The PDK used here is ASAP7 with modified .lib files: the timing, capacitance and power values were changed, while the .lef, .gds and wire RC files are unchanged. All results below are for the modified .lib, and differ from what the original PDK gives.

==> src/rtl/alu_seq_pkg.sv <==
// Shared encodings for the sequenced ALU controller: FSM states, command and ALU op codes.
package alu_seq_pkg;

  typedef enum logic [1:0] {
    IDLE = 2'b00,
    EXEC = 2'b01,
    MUL  = 2'b10,
    DONE = 2'b11
  } state_e;

  localparam logic [3:0] CMD_MUL = 4'b1000;

  localparam logic [2:0] OP_AND = 3'b000;
  localparam logic [2:0] OP_OR  = 3'b001;
  localparam logic [2:0] OP_ADD = 3'b010;
  localparam logic [2:0] OP_SUB = 3'b110;
  localparam logic [2:0] OP_SLT = 3'b111;

  function automatic logic cmd_illegal(input logic [3:0] cmd);
    return cmd[3] && (cmd != CMD_MUL);
  endfunction

endpackage

==> src/rtl/alu_seq_mul_regs.sv <==
// Shift-and-add multiply state: accumulator, multiplicand, multiplier and iteration count.
module alu_seq_mul_regs #(
  parameter int WIDTH = 32
) (
  input  logic             clk,
  input  logic             rst,
  input  logic             load_i,
  input  logic             iter_i,
  input  logic [WIDTH-1:0] a_i,
  input  logic [WIDTH-1:0] b_i,
  input  logic [WIDTH-1:0] alu_z_i,
  output logic [WIDTH-1:0] acc_o,
  output logic [WIDTH-1:0] mcand_o,
  output logic [WIDTH-1:0] acc_nxt_o,
  output logic             last_o
);

  localparam int CW = $clog2(WIDTH);

  logic [WIDTH-1:0] acc_q, acc_d, mcand_q, mcand_d, mplier_q, mplier_d;
  logic [CW-1:0]    count_q, count_d;

  always_comb begin
    acc_d    = acc_q;
    mcand_d  = mcand_q;
    mplier_d = mplier_q;
    count_d  = count_q;
    if (load_i) begin
      acc_d    = '0;
      mcand_d  = a_i;
      mplier_d = b_i;
      count_d  = '0;
    end else if (iter_i) begin
      if (mplier_q[0]) acc_d = alu_z_i;
      mcand_d  = mcand_q << 1;
      mplier_d = mplier_q >> 1;
      count_d  = count_q + 1'b1;
    end
  end

  always_ff @(posedge clk) begin
    if (rst) begin
      acc_q    <= '0;
      mcand_q  <= '0;
      mplier_q <= '0;
      count_q  <= '0;
    end else begin
      acc_q    <= acc_d;
      mcand_q  <= mcand_d;
      mplier_q <= mplier_d;
      count_q  <= count_d;
    end
  end

  assign acc_o     = acc_q;
  assign mcand_o   = mcand_q;
  assign acc_nxt_o = acc_d;
  assign last_o    = (count_q == CW'(WIDTH - 1));

endmodule

==> src/rtl/alu_seq_ctrl.sv <==
// Command sequencer around an external yAlu: single ops in one EXEC cycle, MUL as 32 add/shift steps.
module alu_seq_ctrl
  import alu_seq_pkg::*;
#(
  parameter int WIDTH = 32
) (
  input  logic             clk,
  input  logic             rst,
  input  logic             req_valid,
  output logic             req_ready,
  input  logic [3:0]       req_cmd,
  input  logic [WIDTH-1:0] req_a,
  input  logic [WIDTH-1:0] req_b,
  output logic [WIDTH-1:0] alu_a,
  output logic [WIDTH-1:0] alu_b,
  output logic [2:0]       alu_op,
  input  logic [WIDTH-1:0] alu_z,
  input  logic             alu_zero,
  output logic             res_valid,
  input  logic             res_ready,
  output logic [WIDTH-1:0] res_z,
  output logic             res_zero,
  output logic             res_err,
  output logic             busy
);

  state_e           state_q, state_d;
  logic [3:0]       cmd_q, cmd_d;
  logic [WIDTH-1:0] a_q, a_d, b_q, b_d;
  logic [WIDTH-1:0] res_z_q, res_z_d;
  logic             res_zero_q, res_zero_d, res_err_q, res_err_d;
  logic             mul_load, mul_iter, mul_last;
  logic [WIDTH-1:0] acc, mcand, acc_nxt;

  alu_seq_mul_regs #(.WIDTH(WIDTH)) u_mul_regs (
    .clk      (clk),
    .rst      (rst),
    .load_i   (mul_load),
    .iter_i   (mul_iter),
    .a_i      (req_a),
    .b_i      (req_b),
    .alu_z_i  (alu_z),
    .acc_o    (acc),
    .mcand_o  (mcand),
    .acc_nxt_o(acc_nxt),
    .last_o   (mul_last)
  );

  always_ff @(posedge clk) begin
    if (rst) state_q <= IDLE;
    else     state_q <= state_d;
  end

  always_comb begin
    state_d    = state_q;
    cmd_d      = cmd_q;
    a_d        = a_q;
    b_d        = b_q;
    res_z_d    = res_z_q;
    res_zero_d = res_zero_q;
    res_err_d  = res_err_q;
    mul_load   = 1'b0;
    mul_iter   = 1'b0;
    req_ready  = 1'b0;
    res_valid  = 1'b0;
    alu_a      = '0;
    alu_b      = '0;
    alu_op     = OP_AND;
    unique case (state_q)
      IDLE: begin
        req_ready = 1'b1;
        if (req_valid) begin
          cmd_d = req_cmd;
          a_d   = req_a;
          b_d   = req_b;
          if (req_cmd == CMD_MUL) begin
            mul_load = 1'b1;
            state_d  = MUL;
          end else begin
            state_d  = EXEC;
          end
        end
      end
      EXEC: begin
        // Illegal commands never reach the ALU; they report a zero result with the error flag.
        if (cmd_illegal(cmd_q)) begin
          res_z_d    = '0;
          res_zero_d = 1'b1;
          res_err_d  = 1'b1;
        end else begin
          alu_a      = a_q;
          alu_b      = b_q;
          alu_op     = cmd_q[2:0];
          res_z_d    = alu_z;
          res_zero_d = alu_zero;
          res_err_d  = 1'b0;
        end
        state_d = DONE;
      end
      MUL: begin
        alu_a    = acc;
        alu_b    = mcand;
        alu_op   = OP_ADD;
        mul_iter = 1'b1;
        if (mul_last) begin
          res_z_d    = acc_nxt;
          res_zero_d = (acc_nxt == '0);
          res_err_d  = 1'b0;
          state_d    = DONE;
        end
      end
      DONE: begin
        res_valid = 1'b1;
        if (res_ready) state_d = IDLE;
      end
      default: state_d = IDLE;
    endcase
  end

  always_ff @(posedge clk) begin
    if (rst) begin
      cmd_q      <= '0;
      a_q        <= '0;
      b_q        <= '0;
      res_z_q    <= '0;
      res_zero_q <= 1'b0;
      res_err_q  <= 1'b0;
    end else begin
      cmd_q      <= cmd_d;
      a_q        <= a_d;
      b_q        <= b_d;
      res_z_q    <= res_z_d;
      res_zero_q <= res_zero_d;
      res_err_q  <= res_err_d;
    end
  end

  assign res_z    = res_z_q;
  assign res_zero = res_zero_q;
  assign res_err  = res_err_q;
  assign busy     = (state_q != IDLE);

endmodule

==> config.mk <==
export PLATFORM = asap7
export DESIGN_NAME = alu_seq_ctrl
export DESIGN_NICKNAME = d
export VERILOG_FILES = /design/src/rtl/alu_seq_pkg.sv /design/src/rtl/alu_seq_mul_regs.sv /design/src/rtl/alu_seq_ctrl.sv
export SDC_FILE = /design/constraint.sdc
export NUM_CORES = 1
export LEC_CHECK = 0
export BUFFER_PORTS_ARGS = -buffer_cell BUFx2_ASAP7_75t_R
export CAP_MARGIN = 5
export CELL_PAD_IN_SITES_DETAIL_PLACEMENT = 1
export CELL_PAD_IN_SITES_GLOBAL_PLACEMENT = 2
export CORE_MARGIN = 3
export CORE_UTILIZATION = 37
export CORNER = TC
export CTS_CLUSTER_SIZE = 12
export DETAILED_ROUTE_END_ITERATION = 6
export MAX_ROUTING_LAYER = M5
export PLACE_DENSITY = 0.92
export SLEW_MARGIN = 40
export SYNTH_ARGS = -nofsm -noshare
export SYNTH_HDL_FRONTEND = slang
export SYNTH_SLANG_ARGS = --single-unit
export TC_NLDM_LIB_FILES = /design/modified/asap7sc7p5t_AO_RVT_TT_nldm_211120.lib /design/modified/asap7sc7p5t_INVBUF_RVT_TT_nldm_220122.lib /design/modified/asap7sc7p5t_OA_RVT_TT_nldm_211120.lib /design/modified/asap7sc7p5t_SIMPLE_RVT_TT_nldm_211120.lib /design/modified/asap7sc7p5t_SEQ_RVT_TT_nldm_220123.lib
==> constraint.sdc <==
# times in ps, capacitances in fF
create_clock -name clk -period 255 [get_ports clk]
set_input_delay 76.5 -clock clk [delete_from_list [all_inputs] [get_ports clk]]
set_output_delay 76.5 -clock clk [all_outputs]
set_load 2 [all_outputs]
==> asap7_excerpts/config.mk <==
# Excerpt of asap7/config.mk
# The design's config.mk overrides what is set with ?=.
export DONT_USE_CELLS          = *x1p*_ASAP7* *xp*_ASAP7*
export DONT_USE_CELLS          += SDF* ICG*
export PLACE_DENSITY ?= 0.60
export MIN_ROUTING_LAYER       ?= M2
export MIN_CLK_ROUTING_LAYER   ?= M4
export MAX_ROUTING_LAYER       ?= M7
==> asap7_excerpts/tech.lef <==
# Excerpt of asap7/lef/asap7_tech_1x_201209.lef
LAYER M1
  TYPE ROUTING ;
  DIRECTION VERTICAL ;
  PITCH 0.036 ;
  WIDTH 0.018 ;
END M1
LAYER M2
  TYPE ROUTING ;
  DIRECTION HORIZONTAL ;
  WIDTH 0.018 ;
  PITCH 0.045 0.036 ;
END M2
LAYER M3
  TYPE ROUTING ;
  DIRECTION VERTICAL ;
  PITCH 0.036 ;
  WIDTH 0.018 ;
END M3
LAYER M4
  TYPE ROUTING ;
  DIRECTION HORIZONTAL ;
  PITCH 0.048 ;
  WIDTH 0.024 ;
END M4
LAYER M5
  TYPE ROUTING ;
  DIRECTION VERTICAL ;
  PITCH 0.048 ;
  WIDTH 0.024 ;
END M5
LAYER M6
  TYPE ROUTING ;
  DIRECTION HORIZONTAL ;
  PITCH 0.064 ;
  WIDTH 0.032 ;
END M6
LAYER M7
  TYPE ROUTING ;
  DIRECTION VERTICAL ;
  PITCH 0.064 ;
  WIDTH 0.032 ;
  TYPE ROUTING ;
  DIRECTION VERTICAL ;
END M7
# Excerpt of asap7/lef/asap7sc7p5t_28_R_1x_220121a.lef
SITE asap7sc7p5t
  CLASS CORE ;
  SIZE 0.054 BY 0.270 ;
END asap7sc7p5t
==> asap7_excerpts/setRC.tcl <==
# Excerpt of asap7/setRC.tcl
# Resistance in kohm and capacitance in fF, per um of wire. Final timing uses extracted values instead.
set_layer_rc -layer M2 -resistance 4.62311E-02 -capacitance 1.84542E-01
set_layer_rc -layer M3 -resistance 3.63251E-02 -capacitance 1.53955E-01
set_layer_rc -layer M4 -resistance 2.03083E-02 -capacitance 1.89434E-01
set_layer_rc -layer M5 -resistance 1.93005E-02 -capacitance 1.71593E-01
set_layer_rc -layer M6 -resistance 1.18619E-02 -capacitance 1.76146E-01
set_layer_rc -layer M7 -resistance 1.25311E-02 -capacitance 1.47030E-01
set_wire_rc -signal -resistance 3.23151E-02 -capacitance 1.73323E-01
set_wire_rc -clock -resistance 5.13971E-02 -capacitance 1.44549E-01
==> asap7_excerpts/modified/cells.lib <==
/* modified .lib (not the original values) */
/* An excerpt, not the whole library; the values are the modified ones that the flow read. Cells:
   for some kinds of gate, the type with the most instances after synthesis of the first run. It
   also covers part of the worst setup path after layout of the first run. Some of that path's arcs
   have their delay table, with only the index points near the path's slews and loads. Where several
   tables fit an arc's edges, the slowest sets its delay; tables that set no delay on this path are
   left out. Further tables are examples, with their first few index points only. All files have the
   units and conditions of the first. Everything else is left out. */
/* /design/modified/asap7sc7p5t_AO_RVT_TT_nldm_211120.lib (modified) */
library (asap7sc7p5t_AO_RVT_TT_nldm_211120) {
  delay_model : table_lookup;
  capacitive_load_unit (1,ff);
  leakage_power_unit : "1pW";
  time_unit : "1ps";
  voltage_unit : "1V";
  input_threshold_pct_fall : 50;
  input_threshold_pct_rise : 50;
  nom_voltage : 0.7;
  output_threshold_pct_fall : 50;
  output_threshold_pct_rise : 50;
  slew_lower_threshold_pct_fall : 10;
  slew_lower_threshold_pct_rise : 10;
  slew_upper_threshold_pct_fall : 90;
  slew_upper_threshold_pct_rise : 90;
  lu_table_template (delay_template_7x7_x1) {
    variable_1 : input_net_transition;
    variable_2 : total_output_net_capacitance;
  }
  cell (AO32x1_ASAP7_75t_R) {
    area : 0.11664;
    leakage_power () {
      value : 103.485;
    }
    pin (Y) {
      direction : output;
      function : "(A1 * A2 * A3) + (B1 * B2)";
      max_capacitance : 46.08;
      timing () {
        related_pin : "A1";
        timing_sense : positive_unate;
        timing_type : combinational;
        cell_rise (delay_template_7x7_x1) {
          index_1 ("5, 10, 20");
          index_2 ("0.72, 1.44");
          values ( \
            "20.1137, 23.4497", \
            "21.2892, 24.674", \
            "24.078, 27.4537" \
          );
        }
      }
    }
    pin (A1) {
      direction : input;
      capacitance : 0.437087;
      rise_capacitance : 0.433705;
      fall_capacitance : 0.437087;
    }
    pin (A2) {
      direction : input;
      capacitance : 0.362679;
      rise_capacitance : 0.362679;
      fall_capacitance : 0.359468;
    }
    pin (A3) {
      direction : input;
      capacitance : 0.404834;
      rise_capacitance : 0.404834;
      fall_capacitance : 0.401114;
    }
    pin (B1) {
      direction : input;
      capacitance : 0.385454;
      rise_capacitance : 0.385454;
      fall_capacitance : 0.385442;
    }
    pin (B2) {
      direction : input;
      capacitance : 0.348986;
      rise_capacitance : 0.348986;
      fall_capacitance : 0.344062;
    }
  }
}
/* /design/modified/asap7sc7p5t_INVBUF_RVT_TT_nldm_220122.lib (modified) */
library (asap7sc7p5t_INVBUF_RVT_TT_nldm_211120) {
  lu_table_template (delay_template_7x7_x1) {
    variable_1 : input_net_transition;
    variable_2 : total_output_net_capacitance;
  }
  cell (BUFx16f_ASAP7_75t_R) {
    area : 0.32076;
    pin (Y) {
      direction : output;
      function : "A";
      max_capacitance : 737.28;
      timing () {
        related_pin : "A";
        timing_sense : positive_unate;
        timing_type : combinational;
        cell_fall (delay_template_7x7_x1) {
          index_1 ("5, 10, 20");
          index_2 ("11.52, 23.04");
          values ( \
            "14.8519, 17.3396", \
            "16.0949, 18.5876", \
            "18.7556, 21.2401" \
          );
        }
      }
    }
    pin (A) {
      direction : input;
      capacitance : 2.34187;
      rise_capacitance : 2.34154;
      fall_capacitance : 2.34187;
    }
  }
  cell (BUFx2_ASAP7_75t_R) {
    area : 0.0729;
    leakage_power () {
      value : 192.361;
    }
    pin (Y) {
      direction : output;
      function : "A";
      max_capacitance : 92.16;
    }
    pin (A) {
      direction : input;
      capacitance : 0.534279;
      rise_capacitance : 0.534279;
      fall_capacitance : 0.53423;
    }
  }
  cell (INVx1_ASAP7_75t_R) {
    area : 0.04374;
    leakage_power () {
      value : 47.0661;
    }
    pin (Y) {
      direction : output;
      function : "!A";
      max_capacitance : 46.08;
      timing () {
        related_pin : "A";
        timing_sense : negative_unate;
        timing_type : combinational;
        cell_rise (delay_template_7x7_x1) {
          index_1 ("5, 10");
          index_2 ("0.72, 1.44, 2.88");
          values ( \
            "3.93708, 5.60951, 8.87803", \
            "4.95864, 6.62106, 9.86835" \
          );
        }
      }
    }
    pin (A) {
      direction : input;
      capacitance : 0.52074;
      rise_capacitance : 0.52074;
      fall_capacitance : 0.520503;
    }
  }
}
/* /design/modified/asap7sc7p5t_OA_RVT_TT_nldm_211120.lib (modified) */
library (asap7sc7p5t_OA_RVT_TT_nldm_211120) {
  lu_table_template (delay_template_7x7_x1) {
    variable_1 : input_net_transition;
    variable_2 : total_output_net_capacitance;
  }
  power_lut_template (power_template_7x7_x1) {
    variable_1 : input_transition_time;
    variable_2 : total_output_net_capacitance;
  }
  cell (OA211x2_ASAP7_75t_R) {
    area : 0.11664;
    leakage_power () {
      value : 186.966;
    }
    pin (Y) {
      direction : output;
      function : "(A1 * B * C) + (A2 * B * C)";
      max_capacitance : 92.16;
      internal_power () {
        related_pin : "C";
        when : "(!A1 * A2 * B)";
        rise_power (power_template_7x7_x1) {
          index_1 ("5, 10, 20");
          index_2 ("1.44, 2.88, 5.76");
          values ( \
            "0.14961, 0.154524, 0.160803", \
            "0.148043, 0.153068, 0.159778", \
            "0.146927, 0.151566, 0.157873" \
          );
        }
      }
    }
    pin (A1) {
      direction : input;
      capacitance : 0.522258;
      rise_capacitance : 0.516942;
      fall_capacitance : 0.522258;
    }
    pin (A2) {
      direction : input;
      capacitance : 0.553092;
      rise_capacitance : 0.552817;
      fall_capacitance : 0.553092;
    }
    pin (B) {
      direction : input;
      capacitance : 0.421379;
      rise_capacitance : 0.421379;
      fall_capacitance : 0.414677;
    }
    pin (C) {
      direction : input;
      capacitance : 0.432766;
      rise_capacitance : 0.432766;
      fall_capacitance : 0.423566;
    }
  }
  cell (OAI22x1_ASAP7_75t_R) {
    area : 0.1458;
    pin (Y) {
      direction : output;
      function : "(!A1 * !A2) + (!B1 * !B2)";
      max_capacitance : 46.08;
      timing () {
        related_pin : "B1";
        timing_sense : negative_unate;
        timing_type : combinational;
        when : "(A1 * A2 * !B2)";
        cell_rise (delay_template_7x7_x1) {
          index_1 ("5, 10, 20, 40");
          index_2 ("0.72, 1.44");
          values ( \
            "8.75441, 10.7978", \
            "9.71827, 11.767", \
            "11.5716, 13.6677", \
            "14.4521, 16.9314" \
          );
        }
      }
    }
    pin (A1) {
      direction : input;
      capacitance : 1.14519;
      rise_capacitance : 1.12802;
      fall_capacitance : 1.14519;
    }
    pin (A2) {
      direction : input;
      capacitance : 1.29277;
      rise_capacitance : 1.29277;
      fall_capacitance : 1.29073;
    }
    pin (B1) {
      direction : input;
      capacitance : 1.04726;
      rise_capacitance : 1.04546;
      fall_capacitance : 1.04726;
    }
    pin (B2) {
      direction : input;
      capacitance : 1.20032;
      rise_capacitance : 1.20032;
      fall_capacitance : 1.18374;
    }
  }
}
/* /design/modified/asap7sc7p5t_SIMPLE_RVT_TT_nldm_211120.lib (modified) */
library (asap7sc7p5t_SIMPLE_RVT_TT_nldm_211120) {
  lu_table_template (delay_template_7x7_x1) {
    variable_1 : input_net_transition;
    variable_2 : total_output_net_capacitance;
  }
  power_lut_template (power_template_7x7_x1) {
    variable_1 : input_transition_time;
    variable_2 : total_output_net_capacitance;
  }
  cell (AND3x1_ASAP7_75t_R) {
    area : 0.08748;
    leakage_power () {
      value : 135.018;
    }
    pin (Y) {
      direction : output;
      function : "(A * B * C)";
      max_capacitance : 46.08;
      timing () {
        related_pin : "A";
        timing_sense : positive_unate;
        timing_type : combinational;
        cell_rise (delay_template_7x7_x1) {
          index_1 ("10, 20");
          index_2 ("0.72, 1.44");
          values ( \
            "13.4554, 15.6766", \
            "15.1178, 17.2751" \
          );
        }
      }
    }
    pin (A) {
      direction : input;
      capacitance : 0.460009;
      rise_capacitance : 0.4595;
      fall_capacitance : 0.460009;
    }
    pin (B) {
      direction : input;
      capacitance : 0.431352;
      rise_capacitance : 0.431352;
      fall_capacitance : 0.422059;
    }
    pin (C) {
      direction : input;
      capacitance : 0.430786;
      rise_capacitance : 0.430786;
      fall_capacitance : 0.420636;
    }
  }
  cell (NAND2x1_ASAP7_75t_R) {
    area : 0.08748;
    leakage_power () {
      value : 104.921;
    }
    pin (Y) {
      direction : output;
      function : "(!A) + (!B)";
      max_capacitance : 46.08;
      timing () {
        related_pin : "A";
        timing_sense : negative_unate;
        timing_type : combinational;
        cell_rise (delay_template_7x7_x1) {
          index_1 ("5, 10, 20");
          index_2 ("0.72, 1.44, 2.88");
          values ( \
            "5.81118, 7.47113, 10.7088", \
            "6.7718, 8.48624, 11.7131", \
            "8.82039, 10.5025, 13.7693" \
          );
        }
      }
      internal_power () {
        related_pin : "B";
        rise_power (power_template_7x7_x1) {
          index_1 ("5, 10");
          index_2 ("0.72, 1.44");
          values ( \
            "0.201651, 0.209672", \
            "0.193718, 0.200002" \
          );
        }
      }
    }
    pin (A) {
      direction : input;
      capacitance : 0.861459;
      rise_capacitance : 0.861459;
      fall_capacitance : 0.829955;
    }
    pin (B) {
      direction : input;
      capacitance : 0.861588;
      rise_capacitance : 0.860293;
      fall_capacitance : 0.861588;
    }
  }
  cell (NOR2x1_ASAP7_75t_R) {
    area : 0.08748;
    leakage_power () {
      value : 132.121;
    }
    pin (Y) {
      direction : output;
      function : "(!A * !B)";
      max_capacitance : 46.08;
      timing () {
        related_pin : "B";
        timing_sense : negative_unate;
        timing_type : combinational;
        cell_fall (delay_template_7x7_x1) {
          index_1 ("5, 10, 20");
          index_2 ("0.72, 1.44, 2.88");
          values ( \
            "4.31373, 5.76166, 8.52942", \
            "5.25532, 6.69419, 9.53798", \
            "6.77562, 8.60378, 11.5229" \
          );
        }
      }
    }
    pin (A) {
      direction : input;
      capacitance : 0.941278;
      rise_capacitance : 0.905918;
      fall_capacitance : 0.941278;
    }
    pin (B) {
      direction : input;
      capacitance : 0.956149;
      rise_capacitance : 0.956149;
      fall_capacitance : 0.953827;
    }
  }
  cell (OR3x1_ASAP7_75t_R) {
    area : 0.08748;
    leakage_power () {
      value : 152.131;
    }
    pin (Y) {
      direction : output;
      function : "(A) + (B) + (C)";
      max_capacitance : 46.08;
    }
    pin (A) {
      direction : input;
      capacitance : 0.597424;
      rise_capacitance : 0.597424;
      fall_capacitance : 0.595306;
    }
    pin (B) {
      direction : input;
      capacitance : 0.558593;
      rise_capacitance : 0.54716;
      fall_capacitance : 0.558593;
    }
    pin (C) {
      direction : input;
      capacitance : 0.558881;
      rise_capacitance : 0.546383;
      fall_capacitance : 0.558881;
    }
  }
  cell (OR3x2_ASAP7_75t_R) {
    area : 0.10206;
    pin (Y) {
      direction : output;
      function : "(A) + (B) + (C)";
      max_capacitance : 92.16;
      timing () {
        related_pin : "A";
        timing_sense : positive_unate;
        timing_type : combinational;
        cell_fall (delay_template_7x7_x1) {
          index_1 ("5, 10, 20");
          index_2 ("1.44, 2.88, 5.76");
          values ( \
            "24.5279, 27.6448, 32.6075", \
            "25.3223, 28.4327, 33.3995", \
            "27.269, 30.3763, 35.3462" \
          );
        }
      }
    }
    pin (A) {
      direction : input;
      capacitance : 0.597375;
      rise_capacitance : 0.597375;
      fall_capacitance : 0.596624;
    }
    pin (B) {
      direction : input;
      capacitance : 0.556623;
      rise_capacitance : 0.545138;
      fall_capacitance : 0.556623;
    }
    pin (C) {
      direction : input;
      capacitance : 0.586275;
      rise_capacitance : 0.574584;
      fall_capacitance : 0.586275;
    }
  }
  cell (XNOR2x2_ASAP7_75t_R) {
    area : 0.16038;
    leakage_power () {
      value : 361.902;
    }
    pin (Y) {
      direction : output;
      function : "(A * B) + (!A * !B)";
      max_capacitance : 92.16;
      timing () {
        related_pin : "A";
        timing_sense : positive_unate;
        timing_type : combinational;
        when : "B";
        cell_rise (delay_template_7x7_x1) {
          index_1 ("5, 10");
          index_2 ("1.44, 2.88");
          values ( \
            "18.769, 21.9366", \
            "19.7586, 22.9258" \
          );
        }
      }
    }
    pin (A) {
      direction : input;
      capacitance : 0.680859;
      rise_capacitance : 0.677875;
      fall_capacitance : 0.680859;
    }
    pin (B) {
      direction : input;
      capacitance : 0.658244;
      rise_capacitance : 0.658244;
      fall_capacitance : 0.585039;
    }
  }
}
/* /design/modified/asap7sc7p5t_SEQ_RVT_TT_nldm_220123.lib (modified) */
library (asap7sc7p5t_SEQ_RVT_TT_nldm_220123) {
  lu_table_template (delay_template_7x7) {
    variable_1 : input_net_transition;
    variable_2 : total_output_net_capacitance;
  }
  power_lut_template (passive_power_template_7x1) {
    variable_1 : input_transition_time;
  }
  cell (DFFHQNx1_ASAP7_75t_R) {
    area : 0.2916;
    leakage_power () {
      value : 215.953;
    }
    pin (QN) {
      direction : output;
      function : "IQN";
      max_capacitance : 46.08;
      timing () {
        related_pin : "CLK";
        timing_sense : non_unate;
        timing_type : rising_edge;
        cell_rise (delay_template_7x7) {
          index_1 ("10, 20");
          index_2 ("0.72, 1.44, 2.88, 5.76");
          values ( \
            "28.1946, 31.024, 35.6281, 43.3455", \
            "30.0844, 32.9147, 37.5182, 45.2362" \
          );
        }
      }
    }
    pin (CLK) {
      direction : input;
      capacitance : 0.346557;
      rise_capacitance : 0.346361;
      fall_capacitance : 0.346557;
      internal_power () {
        when : "(!D * !QN)";
        fall_power (passive_power_template_7x1) {
          index_1 ("5, 10, 20");
          values ( \
            "0.568099, 0.564701, 0.558861" \
          );
        }
      }
    }
    pin (D) {
      direction : input;
      capacitance : 0.40794;
      rise_capacitance : 0.40794;
      fall_capacitance : 0.405665;
    }
    ff (IQN,IQNN) {
      clocked_on : "CLK";
      next_state : "!D";
    }
  }
}
Results with the modified .lib:
# [Word-level counts from Yosys, hierarchy flattened]
# Index checks and enable logic that the tools add are counted.
[classes] n_addsub=1 n_eq_ne=9 n_mux=33 n_reduce_logical=10
[op_table] operator="2-to-1 mux 32 bit" count=11
[op_table] operator="case mux 32 bit (2 select lines)" count=3
[op_table] operator="logical NOT 32 bit" count=1
[op_table] operator="2-to-1 mux 1 bit" count=10
[op_table] operator="2-to-1 mux 2 bit" count=4
[op_table] operator="case mux 2 bit (4 select lines)" count=1
[op_table] operator="!= test 2 bit, second input constant" count=3
[op_table] operator="case mux 3 bit (2 select lines)" count=1
[op_table] operator="nonzero test 2 bit" count=3
[op_table] operator="adder 5 x 1 -> 5 bit, second input constant" count=1
[op_table] operator="== test 5 bit, second input constant" count=1
[op_table] operator="== test 2 bit, second input constant" count=2
[op_table] operator="== test 4 bit, second input constant" count=1
[op_table] operator="!= test 4 bit, second input constant" count=1
[op_table] operator="case mux 1 bit (2 select lines)" count=2
[op_table] operator="AND reduction 2 bit" count=2
[op_table] operator="2-to-1 mux 3 bit" count=1
[op_table] operator="AND reduction 3 bit" count=1
[op_table] operator="== test 2 x 1 -> 1 bit, second input constant" count=1
[op_table] operator="logical NOT 2 bit" count=1
[op_table] operator="OR reduction 2 bit" count=1
[op_table] operator="logical AND 1 bit" count=1
[word_totals] regBits=205 input_bits=105 out_inout_bits=104 elab_cells=64

# [Longest topological paths before layout]
# Gate-level depths: netlist of the first run.
[logic_depth] depth_word=8 depth_mapped=9 ltp_nobuf=7

# [By module]
# A second synthesis of the first run with hierarchy kept.
[hier_totals] cells_unflattened=1342 area_unflattened_um2=163.325
[by_module_without_submodules] module="alu_seq_ctrl" n_inst=1 cells_per_inst=714 area_each_um2=87.422 seq_area_each_um2=30.326
[by_module_without_submodules] module="alu_seq_mul_regs" n_inst=1 cells_per_inst=628 area_each_um2=75.903 seq_area_each_um2=29.452

# [Least setup slack after synthesis of the first run]
# OpenSTA, ideal clock, no wires.
[synth_path] path_type="reg-to-output" startpoint="register state_q[0]" endpoint="output alu_b[22]" t_arrival_ps=166.2 required_time_ps=178.5 setup_slack_ps=12.3 stages_incl_launch_ff=7 n_path_buf=4 path_cell_list="DFFHQNx1 > BUFx2 > NAND2x1 > BUFx2 > BUFx2 > BUFx2 > OAI22x1"
[synth_via] elab_chain_len=2 word_cells_on_any_way=3 cone_classes="eq/ne: 2; mux: 1"
[synth_rtl] item="start: declaration" line="alu_seq_ctrl.sv:27" text="state_e state_q, state_d;"
[synth_rtl] item="start signal: assignment" line="alu_seq_ctrl.sv:51" text="else state_q <= state_d;"
[synth_rtl] item="== test 2 bit / == test 2 x 1 -> 1 bit (equally long branches)" line="alu_seq_ctrl.sv:69" text="unique case (state_q)"
[synth_rtl] item="case mux 32 bit (2 select lines) *" line="alu_seq_ctrl.sv:69"
[synth_rtl] item="end: declaration" line="alu_seq_ctrl.sv:15" text="output logic [WIDTH-1:0] alu_b,"
# Mark *: on every way between the ends. The rest lies on a longest branch, timed or not.

# [Worst setup path in the final report of the first run]
[layout_path] startpoint="register cmd_q[0]" endpoint="output alu_b[30]"
[layout_via] elab_chain_len=4
[layout_rtl] item="start: declaration" line="alu_seq_ctrl.sv:28" text="logic [3:0] cmd_q, cmd_d;"
[layout_rtl] item="start signal: assignment" line="alu_seq_ctrl.sv:129" text="cmd_q <= cmd_d;"
[layout_rtl] item="!= test 4 bit" line="alu_seq_pkg.sv:20" text="return cmd[3] && (cmd != CMD_MUL);"
[layout_rtl] item="logical AND 1 bit" line="alu_seq_pkg.sv:20"
[layout_rtl] item="2-to-1 mux 32 bit" line="alu_seq_ctrl.sv:86" text="if (cmd_illegal(cmd_q)) begin"
[layout_rtl] item="case mux 32 bit (2 select lines)" line="alu_seq_ctrl.sv:69"
# No other way between the ends.

# [Cells and area after synthesis of the first run, for the excerpt's cell types]
[synth_cells_by_type] cell_type="DFFHQNx1" count=205 total_area_um2=59.778
[synth_cells_by_type] cell_type="NAND2x1" count=181 total_area_um2=15.834
[synth_cells_by_type] cell_type="OA211x2" count=136 total_area_um2=15.863
[synth_cells_by_type] cell_type="INVx1" count=114 total_area_um2=4.986
[synth_cells_by_type] cell_type="BUFx2" count=107 total_area_um2=7.800
[synth_cells_by_type] cell_type="AO32x1" count=65 total_area_um2=7.582
[synth_cells_by_type] cell_type="OAI22x1" count=64 total_area_um2=9.331
[synth_cells_by_type] cell_type="AND3x1" count=27 total_area_um2=2.362
[synth_cells_by_type] cell_type="NOR2x1" count=14 total_area_um2=1.225
[synth_cells_by_type] cell_type="OR3x1" count=14 total_area_um2=1.225
[synth_cells_by_type] cell_type="XNOR2x2" count=1 total_area_um2=0.160
[synth_cells_by_type] cell_type="other types (25)" count=168 total_area_um2=18.954
[synth_cells_by_type] cell_type="total" count=1096 total_area_um2=145.100

# [Slew, load and delay along the final worst setup path of the first run]
# With extracted wires. A load is pins plus wire; the timer also models wire resistance, so a delay can differ from the table's value at that load.
[layout_path_start] path_type="reg-to-output" launch_clock_arrival_ps=67.3
[layout_arcs] cell_type="DFFHQNx1" pins="CLK->QN" edge_in_out="rise->rise" input_wire_delay_ps=0.0 input_transition_ps=10.2 load_fF=1.68 cell_delay_ps=31.7
[layout_arcs] cell_type="AND3x1" pins="A->Y" edge_in_out="rise->rise" input_wire_delay_ps=0.2 input_transition_ps=15.7 load_fF=1.09 cell_delay_ps=15.5
[layout_arcs] cell_type="NOR2x1" pins="B->Y" edge_in_out="rise->fall" input_wire_delay_ps=0.1 input_transition_ps=9.2 load_fF=2.65 cell_delay_ps=8.6
[layout_arcs] cell_type="OR3x2" pins="A->Y" edge_in_out="fall->fall" input_wire_delay_ps=0.6 input_transition_ps=14.4 load_fF=2.61 cell_delay_ps=28.6
[layout_arcs] cell_type="BUFx6f" pins="A->Y" edge_in_out="fall->fall" input_wire_delay_ps=0.2 input_transition_ps=14.1 load_fF=11.13 cell_delay_ps=17.2
[layout_arcs] cell_type="BUFx16f" pins="A->Y" edge_in_out="fall->fall" input_wire_delay_ps=0.8 input_transition_ps=13.9 load_fF=11.91 cell_delay_ps=15.8
[layout_arcs] cell_type="OAI22x1" pins="B1->Y" edge_in_out="fall->rise" input_wire_delay_ps=4.7 input_transition_ps=17.5 load_fF=1.04 cell_delay_ps=12.0
[layout_arcs] cell_type="BUFx3" pins="A->Y" edge_in_out="rise->rise" input_wire_delay_ps=0.2 input_transition_ps=26.1 load_fF=2.48 cell_delay_ps=16.9
[layout_path_end] t_arrival_ps=220.8 required_time_ps=178.5 setup_slack_ps=-42.3

Results with the modified .lib:
==> summary.txt, run 1 <==
Finish
  – Finished Cell Area: 169 sq um
  – Multi-input gate area: 70.3 sq um
  – Layout cell share with drive strength beyond 1: 39.6%
  – Ant diodes: 0
  – Layout net count: 1368
  – Most common cell after layout, fill and taps aside: DFFHQNx1
  – Synth-to-Final Area Change: 16.3%
  – Sequential cell area: 59.8 sq um
  – Fillers: 2361
  – Commonest non-fill, non-tap cells in the layout: DFFHQNx1, NAND2x1, BUFx2

Global route
  – Vias in the first global route: 10312
  – First-pass GRT wire length: 6.53 mm
  – Pin count of the biggest net entering global routing: 114
  – Tot GR Track Use: 10.1%
  – Grt ovf: 0

Critical path
  – Buf+Inv Stages, Crit Path: 3
  – CP Cell Sequence: AND3x1 -> NOR2x1 -> OR3x2 -> BUFx6f -> BUFx16f -> OAI22x1 -> BUFx3
  – Critical path class: reg -> out
  – CP top delay family: simple AND/OR/NAND/NOR gates
  – Crit-path slowest cell: DFFHQNx1
  – Reg2reg path depth: 11
  – Reg-to-reg slack, setup: 11 ps
  – Worst setup EP type: primary output
  – R2R Path Start: state_q[0]$_SDFFE_PP0P_
  – CP max FO: 8
  – CP max stage delay: 32 ps
  – Worst setup SP type: flip-flop
  – CP arrival: 221 ps
  – Crit Reg-Reg Endpoint: u_mul_regs.acc_o[11]$_SDFF_PP0_
  – WP data required: 179 ps

Yosys
  – Number of synthesized register bits: 205
  – Sequential fraction of the synthesis area: 41.2%
  – Yosys warning count: 1
  – Mapped Area: 145 sq um
  – Largest area contributor in the netlist: DFFHQNx1
  – Synth top area share: 41.2%
  – Synth area leaders: DFFHQNx1, OA211x2, NAND2x1, OAI22x1, BUFx2
  – Post-synthesis cell type count: 36
  – Syn Inst Count: 1096
  – Mapped Nets: 1201
  – Syn_area_per_cell: 0.132 sq um

Run status
  – Status: finished, violations left
  – Failing checks: setup timing

Die
  – Std-Cell Rows: 72
  – Initial Utilization: 37.8%
  – Die height: 25.8 microns
  – IO Pins: 209
  – Die area: 666 sq um
  – Core area: 384 sq um
  – Die width: 25.8 microns

STA
  – Min Tclk post-route: 297 ps
  – Clk_skew: 5.01 ps
  – Final setup violation count: 67
  – RSZ-0062 raised after global routing: yes
  – Worst setup margin: -42.3 ps
  – Slew Limit Headroom: 44.4%
  – Count of pins over their slew limit: 0
  – Max Clk Rate: 3360 MHz
  – Final hold violations: 0
  – Fin crit share: 117%
  – Worst slew pin tran: 178 ps

Clock network
  – CTS Buffer Depth: 3
  – Num Clock Sinks: 205
  – Skew-Pair Late Insertion Delay: 67 ps
  – Root Driver: BUFx4
  – Clock transition at path regs: 11 ps
  – Htree depth: 1
  – CTS buffer count: 23
  – CTS Hold Bufs: 0
  – CTS tree: built

Detailed routing
  – Vias: 11246
  – Antenna-violating nets left: 0
  – WL M3: 1.92 mm
  – Via density: 7.90
  – M4 wire length: 519 microns
  – M2 WL: 1.88 mm
  – Drt total wl: 4.59 mm
  – Routed WL per cell: 3.22 microns
  – DRC viols: 0
  – Iteration-0 DRC Markers: 245
  – Drt pass-1 iters: 4

Place
  – Pre-CTS worst setup slack: 13.9 ps
  – Area post-placement: 158 sq um
  – GP Congestion: 0.610
  – Port bufs: 208
  – Final HPWL DP: 3.31 mm

Flow run
  – Max-cap violations: 0

Worst hold path
  – Worst Hold End: u_mul_regs.mcand_o[29]$_SDFFE_PP0P_
  – Hold Crit Class: in -> reg
  – Hold_sp: req_a[29]
  – Hold path depth: 2

Power and ir drop
  – Pwr dens: 15600 mW/mm^2
  – Leak Pwr: 183 nW
  – Peak VDD IR: 4540 uV
## per-layer routing
metal / global-route usage, % / vias up / part of all wire (%)
M1: - / 4230 / -
M2: 18.4 / 6233 / 41
M3: 13.6 / 648 / 42
M4: 3.35 / 135 / 11
M5: 2.83 / 0 / 6.0
M6: - / 0 / 0
M7: - / - / 0
## metrics by stage
step	total power, W	TNS (ps)	utilization (%)	hold slack, ps	cells
after floorplan	0.00162	0	-	29.9	1096
after global placement	0.00175	0	41.1	30.6	1357
after detailed placement	0.00175	0	41.1	31.1	1357
after CTS	0.00264	-2455	43.7	26.1	1417
after global routing	0.00272	-3130	43.9	23.7	1423
final	0.00264	-2453	43.9	29.2	1423
## cell families (layout without fill, tap and decap cells)
kind of cell	count (synthesis)	after routing	synth area share (%)
compound gates	358	358	30.0
flops	205	205	41.2
xor+xnor	1	1	0.111
simple gates	293	293	18.3
buf+inv	239	422	10.5
## worst max path at each step
stage / from / end / slack, ps / depth (start not counted)
2_1_floorplan: state_q[0]$_SDFFE_PP0P_ / alu_b[22] / 12 / 6
3_3_place_gp: req_cmd[2] / u_mul_regs.acc_o[11]$_SDFF_PP0_ / 15 / 5
3_5_place_dp: req_cmd[2] / u_mul_regs.acc_o[11]$_SDFF_PP0_ / 14 / 5
4_1_cts: cmd_q[1]$_SDFFE_PP0P_ / alu_a[5] / -41 / 7
5_1_grt: cmd_q[0]$_SDFFE_PP0P_ / alu_b[19] / -53 / 7
6_report: cmd_q[0]$_SDFFE_PP0P_ / alu_b[30] / -42 / 7
## state kept, by name (all words and copies together), names as in the netlist
signal               cells
a_q                     32
b_q                     32
res_z                   32
u_mul_regs.acc_o        32
u_mul_regs.mcand_o      32
u_mul_regs.mplier_q     32
u_mul_regs.count_q       5
cmd_q                    4
state_q                  2
res_err                  1
res_zero                 1
## worst reg2reg max path: stages (launching register included)
cell      delay [ps]
DFFHQNx1          31
BUFx3             13
BUFx3             11
BUFx6f            12
BUFx12f           13
NAND2x2            7
INVx3              7
BUFx3             12
NAND2x1            9
OR2x4             36
AND2x4            30
OA211x2           57
## timing repair
action                     in CTS  in global routing
pin swaps                       3                  7
setup buffers                  12                  6
resized for setup              98                 12
gates cloned                    7                  1
setup endpoints to repair      67                 70
## cell type report
cell class                 count  area share [%]
clock buffer                  34            3.01
clock inverter                 7           0.345
inverter                     116            3.06
multi-input combinational    652            41.6
sequential                   205            35.4
tap                          144            2.49
timing repair buffer         265            14.1
## synthesized netlist by cell type
| cell type | count |
|---|---|
| AND5x1 | 6 |
| NOR2x1 | 14 |
| AO221x1 | 16 |
| NAND2x2 | 1 |
| AO21x1 | 21 |
| OAI21x1 | 7 |
| NAND2x1 | 181 |
| AND3x2 | 4 |
| OA22x2 | 2 |
| XNOR2x2 | 1 |
| AND4x1 | 9 |
| AO32x1 | 65 |
| AOI21x1 | 15 |
| OR2x2 | 4 |
| OA31x2 | 2 |
| OAI22x1 | 64 |
| OA21x2 | 27 |
| DFFHQNx1 | 205 |
| AO22x1 | 2 |
| OR4x1 | 5 |
| INVx1 | 114 |
| INVx2 | 1 |
| OR5x1 | 5 |
| AND2x2 | 19 |
| BUFx12f | 3 |
| BUFx3 | 7 |
| AND3x1 | 27 |
| OR3x1 | 14 |
| AND2x4 | 2 |
| NOR2x2 | 2 |
| INVx3 | 1 |
| BUFx4f | 1 |
| OA211x2 | 136 |
| BUFx2 | 107 |
| AO31x2 | 1 |
| BUFx6f | 5 |
## power by group
group	internal [W]	switching, W	total [W]
Combinational	0.000344	0.000312	0.000656
Clock	0.000534	0.000291	0.000824
Sequential	0.00108	0.0000758	0.00116
Power figures use the tool's default switching activity.
==> run 2: changes to the inputs <==
Settings changed: CELL_PAD_IN_SITES_DETAIL_PLACEMENT 1 to unset, CELL_PAD_IN_SITES_GLOBAL_PLACEMENT 2 to unset, CORE_UTILIZATION 37 to 57.
Results with the modified .lib:
==> run 2 against run 1 <==
  * The flow still finishes with violations (setup timing)
  * Global-route usage is 2.3 points higher
  * Flip-flop and latch count stayed put
  * Clock power is 7.9% lower
  * Combinational power is 0.6% higher
  * Utilization is 23 points higher
  * Wire length is 9.1% lower
  * Critical endpoint is now alu_a[18]
  * Highest routed layer unchanged
==> summary.txt, run 2 (synthesized netlist as in run 1, its figures left out) <==
Critical path
  – CP arrival: 216 ps (-5 ps)
  – CP max FO: 8 (unchanged)
  – R2R Path Start: state_q[0]$_SDFFE_PP0P_
  – Worst setup EP type: primary output
  – Worst setup SP type: flip-flop
  – Crit Reg-Reg Endpoint: res_zero$_SDFFE_PP0P_
  – WP data required: 179 ps (about the same)
  – Reg2reg path depth: 10 (-1)
  – Reg-to-reg slack, setup: 2 ps (-9 ps)
  – Critical path class: reg -> out

Place
  – GP Congestion: 0.652 (+6.8%)
  – Port bufs: 208 (unchanged)
  – Final HPWL DP: 2.91 mm (-12%)
  – Pre-CTS worst setup slack: 11.2 ps (-2.67 ps)
  – Area post-placement: 156 sq um (-1.1%)

Die
  – IO Pins: 209 (unchanged)
  – Die width: 22.0 microns (-15%)
  – Die height: 22.0 microns (-15%)
  – Core area: 249 sq um (-35%)
  – Std-Cell Rows: 58 (-19%)
  – Initial Utilization: 58.2% (+20 points)
  – Die area: 482 sq um (-28%)

Global route
  – Vias in the first global route: 10049 (-2.6%)
  – Pin count of the biggest net entering global routing: 89 (-22%)
  – Grt ovf: 0 (unchanged)
  – First-pass GRT wire length: 5.92 mm (-9.3%)
  – Tot GR Track Use: 12.4% (+2.3 points)

Detailed routing
  – DRC viols: 0 (unchanged)
  – Drt total wl: 4.17 mm (-9.1%)
  – Vias: 11610 (+3.2%)
  – Iteration-0 DRC Markers: 429 (+75%)
  – Routed WL per cell: 3.01 microns (-6.8%)
  – Via density: 8.36 (+5.8%)
  – Drt pass-1 iters: 6 (+2)
  – Antenna-violating nets left: 0 (unchanged)

Flow run
  – Max-cap violations: 0 (unchanged)

Finish
  – Synth-to-Final Area Change: 15.4%
  – Layout cell share with drive strength beyond 1: 39.4% (-0.25 points)
  – Fillers: 1166 (-51%)
  – Final Util: 67.1% (+23 points)
  – Ant diodes: 0 (unchanged)
  – Commonest non-fill, non-tap cells in the layout: DFFHQNx1, NAND2x1, BUFx2
  – Most common cell after layout, fill and taps aside: DFFHQNx1
  – Finished Cell Area: 167 sq um (-0.83%)
  – Layout net count: 1365 (-0.22%)

STA
  – Clk_skew: 4.33 ps (-0.674 ps)
  – Final hold violations: 0 (unchanged)
  – Max Clk Rate: 3420 MHz (+1.6%)
  – Fin crit share: 115% (-1.8 points)
  – Worst slew pin tran: 181 ps (+2.86 ps)
  – Worst hold slack: 30.9 ps (+1.68 ps)
  – Count of pins over their slew limit: 0 (unchanged)
  – Worst setup margin: -37.7 ps (+4.60 ps)
  – Final setup violation count: 67 (unchanged)
  – RSZ-0062 raised after global routing: yes
  – Slew Limit Headroom: 43.5% (-0.89 points)
  – Min Tclk post-route: 293 ps (-4.60 ps)

Worst hold path
  – Hold Crit Class: reg -> reg
  – Hold path depth: 1 (-1)
  – Worst Hold End: u_mul_regs.mplier_q[25]$_SDFFE_PP0P_
  – Hold_sp: u_mul_regs.mplier_q[25]$_SDFFE_PP0P_

Clock network
  – Root Driver: BUFx4
  – CTS Buffer Depth: 3 (unchanged)
  – Clock transition at path regs: 10 ps (about the same)
  – CTS Hold Bufs: 0 (unchanged)
  – Htree depth: 1 (unchanged)
  – CTS buffer count: 22 (-4.3%)
  – Skew-Pair Late Insertion Delay: 65 ps (-3 ps)
  – Num Clock Sinks: 205 (unchanged)
  – CTS tree: built

Run status
  – Failing checks: setup timing
  – Status: finished, violations left

Power and ir drop
  – Pwr dens: 15400 mW/mm^2 (-1.5%)
  – Peak VDD IR: 8120 uV (+79%)
  – Design Power: 0.00258 W (-2.3%)
  – Leak Pwr: 183 nW (about the same)
-- run 2: critical path: stages, from the launching register on --
cell and delay, ps:
DFFHQNx1 32, AND3x1 16, NOR2x1 8, OR3x2 30, BUFx6f 18, BUFx12f 14, OAI22x1 14, BUFx3 16
-- run 2: cell type report --
class / count / area [sq um] / area share (%)
sequential: 205 / 59.8 / 35.7
clock buffer: 30 / 4.62 / 2.76
inverter: 116 / 5.15 / 3.07
multi-input combinational: 652 / 70.2 / 42.0
timing repair buffer: 263 / 24.0 / 14.3
clock inverter: 6 / 0.262 / 0.157
tap: 116 / 3.38 / 2.02
-- run 2: how the worst max path moves through the flow --
stage | endpoint | slack (ps) | start
floorplan | alu_b[22] | 12 | state_q[0]$_SDFFE_PP0P_
global placement | u_mul_regs.acc_o[22]$_SDFF_PP0_ | 14 | req_cmd[2]
detailed placement | u_mul_regs.acc_o[22]$_SDFF_PP0_ | 11 | req_cmd[2]
CTS | alu_a[18] | -34 | cmd_q[2]$_SDFFE_PP0P_
global route | alu_b[16] | -46 | cmd_q[2]$_SDFFE_PP0P_
finish | alu_a[18] | -38 | cmd_q[2]$_SDFFE_PP0P_
-- run 2: stage by stage --
stage,setup TNS (ps),std cells
detailed placement,0,1320
global placement,0,1320
floorplan,0,1096
CTS,-1998,1375
global route,-2764,1388
finish,-2226,1388
-- run 2: where the power goes --
part	switching (W)	internal (W)	total (W)	leakage [nW]
registers	0.0000754	0.00108	0.00116	43.1
logic	0.000312	0.000348	0.000660	131
clock network	0.000270	0.000490	0.000759	8.82
total	0.000657	0.00192	0.00258	183
-- run 2: layer usage --
layer	global-route usage, %	routed length, microns
M2	21.2	1390
M3	17.4	1840
M4	4.43	657
M5	3.87	278
M6	-	0
M7	-	0
-- run 2: timing repair --
| action | 4_1_cts | 5_1_grt |
|---|---|---|
| setup endpoints to repair | 67 | 92 |
| pin swaps | 4 | 7 |
| gates resized for setup | 108 | 15 |
| setup buffers | 11 | 12 |
| cloned | 8 | 3 |
==> run 3: changes to the inputs <==
Settings changed: SKIP_LAST_GASP set to 1.
Results with the modified .lib:
==> run 3 against run 2 <==
  * The run still ends with setup timing unresolved
  * Final cell count fell by 0.14%
  * Global-route usage barely moved
  * Die area is the same
  * Critical path type unchanged
  * Largest cell class unchanged
==> summary.txt, run 3 (synthesized netlist as in run 1, its figures left out) <==
Run status
  – Status: finished, violations left
  – Failing checks: setup timing

Global route
  – Tot GR Track Use: 12.4% (-0.013 points)
  – Grt M4 use: 4.33% (-0.096 points)
  – Vias in the first global route: 10037 (-0.12%)
  – GRT M2 Usage: 21.3% (+0.086 points)
  – Busiest grt layer: M2
  – Pin count of the biggest net entering global routing: 89 (unchanged)
  – Grt M3 use: 17.3% (-0.043 points)
  – First-pass GRT wire length: 5.92 mm (about the same)
  – Grt ovf: 0 (unchanged)

Power and ir drop
  – Switching power: 0.000652 W (-0.71%)
  – Sw Ratio: 25.4% (about the same)
  – Combinational power share: 25.2% (-0.4 points)
  – Leak Pwr: 180 nW (-1.2%)
  – Peak VDD IR: 7280 uV (-10%)
  – Pwr dens: 15400 mW/mm^2 (-0.14%)
  – Reg power frac: 45.3% (+0.3 points)
  – Int Pwr: 0.00191 W (-0.59%)
  – Clk network pwr share: 29.6% (+0.2 points)

Critical path
  – CP max FO: 18 (+10)
  – Worst setup EP type: primary output
  – Buf+Inv Stages, Crit Path: 3 (unchanged)
  – CP top delay family: simple AND/OR/NAND/NOR gates
  – Critical path class: reg -> out
  – CP max stage delay: 31 ps (about the same)
  – Crit-path slowest cell: DFFHQNx1
  – Worst setup SP type: flip-flop
  – CP arrival: 215 ps (about the same)
  – WP data required: 179 ps (about the same)
  – CP Cell Sequence: AND3x1 -> NOR2x1 -> OR3x2 -> BUFx3 -> BUFx12f -> OAI22x1 -> BUFx3
  – Top cell by count, worst path: BUFx3

Clock network
  – Num Clock Sinks: 205 (unchanged)
  – CTS tree: built
  – Root Driver: BUFx4
  – Skew-Pair Late Insertion Delay: 65 ps (about the same)
  – Htree depth: 1 (unchanged)
  – CTS buffer count: 22 (unchanged)
  – CTS Buffer Depth: 3 (unchanged)
  – Clock transition at path regs: 10 ps (about the same)

Place
  – Final HPWL DP: 2.91 mm (unchanged)
  – GP Congestion: 0.652 (unchanged)
  – Placed cell count: 1320 (unchanged)
  – Port bufs: 208 (unchanged)

Finish
  – Synth-to-Final Area Change: 14.8%
  – Commonest non-fill, non-tap cells in the layout: DFFHQNx1, NAND2x1, BUFx2
  – Fillers: 1172 (+0.51%)
  – Layout cell share with drive strength beyond 1: 39.3% (-0.095 points)
  – Most common cell after layout, fill and taps aside: DFFHQNx1
  – Ant diodes: 0 (unchanged)
  – Non-Filler Instances: 1386 (-0.14%)
  – Layout net count: 1363 (-0.15%)
  – Sequential cell area: 59.8 sq um (unchanged)
  – Multi-input gate area: 70.2 sq um (unchanged)

Detailed routing
  – WL M3: 1.81 mm (-1.6%)
  – Routed WL per cell: 2.98 microns (-0.89%)
  – M4 wire length: 651 microns (-0.91%)
  – Drt pass-1 iters: 6 (unchanged)
  – Iteration-0 DRC Markers: 448 (+4.4%)
  – Vias: 11636 (+0.22%)
  – Antenna-violating nets left: 0 (unchanged)
  – DRC viols: 0 (unchanged)
  – Drt total wl: 4.13 mm (-1.0%)
  – Via density: 8.40 (+0.37%)
  – M2 WL: 1.39 mm (-0.22%)

STA
  – Final hold violations: 0 (unchanged)
  – Final setup violation count: 67 (unchanged)
  – Worst slew pin tran: 147 ps (-33.9 ps)
  – Min Tclk post-route: 291 ps (-1.40 ps)
  – Clk_skew: 4.52 ps (+0.189 ps)
  – Count of pins over their slew limit: 0 (unchanged)
  – Slew Limit Headroom: 54.1% (+11 points)
  – Fin crit share: 114% (-0.55 points)
  – Max Clk Rate: 3430 MHz (+0.48%)
  – Worst setup margin: -36.3 ps (+1.40 ps)
  – RSZ-0062 raised after global routing: yes
  – Worst hold slack: 30.8 ps (-0.127 ps)

Die
  – Initial Utilization: 58.2% (unchanged)
  – IO Pins: 209 (unchanged)
  – Die area: 482 sq um (unchanged)
  – Die height: 22.0 microns (unchanged)
  – Std-Cell Rows: 58 (unchanged)
  – Core area: 249 sq um (unchanged)
  – Die width: 22.0 microns (unchanged)

Flow run
  – Max-cap violations: 0 (unchanged)

Worst hold path
  – Hold Crit Class: reg -> reg
run 3: power by group through the flow:
| stage | combinational, W | clock, W | sequential (W) |
|---|---|---|---|
| 2_1_floorplan | 0.000456 | 0 | 0.00117 |
| 3_3_place_gp | 0.000548 | 0 | 0.00118 |
| 6_report | 0.000645 | 0.000758 | 0.00116 |
| 5_1_grt | 0.000670 | 0.000787 | 0.00116 |
| 3_5_place_dp | 0.000554 | 0 | 0.00118 |
| 4_1_cts | 0.000623 | 0.000757 | 0.00116 |
run 3: final timing paths:
check                                                     startpoint                              endpoint  slack (ps)  cells past startpoint
worst max-delay path                           cmd_q[0]$_SDFFE_PP0P_                             alu_b[21]         -36                      7
worst min-delay path            u_mul_regs.mplier_q[25]$_SDFFE_PP0P_  u_mul_regs.mplier_q[25]$_SDFFE_PP0P_          31                      1
worst max register to register               state_q[0]$_SDFFE_PP0P_                 res_zero$_SDFFE_PP0P_           7                     10
worst min register to register  u_mul_regs.mplier_q[25]$_SDFFE_PP0P_  u_mul_regs.mplier_q[25]$_SDFFE_PP0P_          31                      1
run 3: repair_timing:
item                       4_1_cts  5_1_grt
hold buffers                     0        0
pin swaps                        4        8
cloned                           8        2
resized for setup              105       10
hold endpoints to repair         0        0
setup endpoints to repair       67       94
setup buffers                   11       12
run 3: cell type report:
cell class,instances,share of cell area (%)
clock buffers,30,2.77
multi-input cells,652,42.2
clock inverters,6,0.158
inverters,116,3.09
flip-flops and latches,205,35.9
repair buffers,261,13.9
well taps,116,2.03
run 3: metrics by stage:
stage               area [sq um]  power (W)  util [%]  worst slack, ps  setup TNS [ps]
finish                       167    0.00256      66.8            -36.3           -2130
global route                 167    0.00262      66.8            -43.5           -2619
CTS                          165    0.00254      66.2            -33.7           -2005
detailed placement           156    0.00173      62.6             11.2               0
global placement             156    0.00173      62.6             13.6               0
floorplan                    145    0.00162         -             12.3               0
run 3: worst reg2reg max path: cells and delay by family (launching register included):
kind | cells | stage delay (ps)
buffers and inverters | 5 | 88
AND/OR/NAND/NOR | 2 | 59
AO/OA/AOI/OAI | 3 | 52
flip-flops | 1 | 40
run 3: per-layer routing:
metal / vias up / share of wire (%)
M5: 0 / 6.6
M6: 0 / 0
M3: 1063 / 44
M7: - / 0
M4: 188 / 16
M2: 6169 / 34
M1: 4216 / -
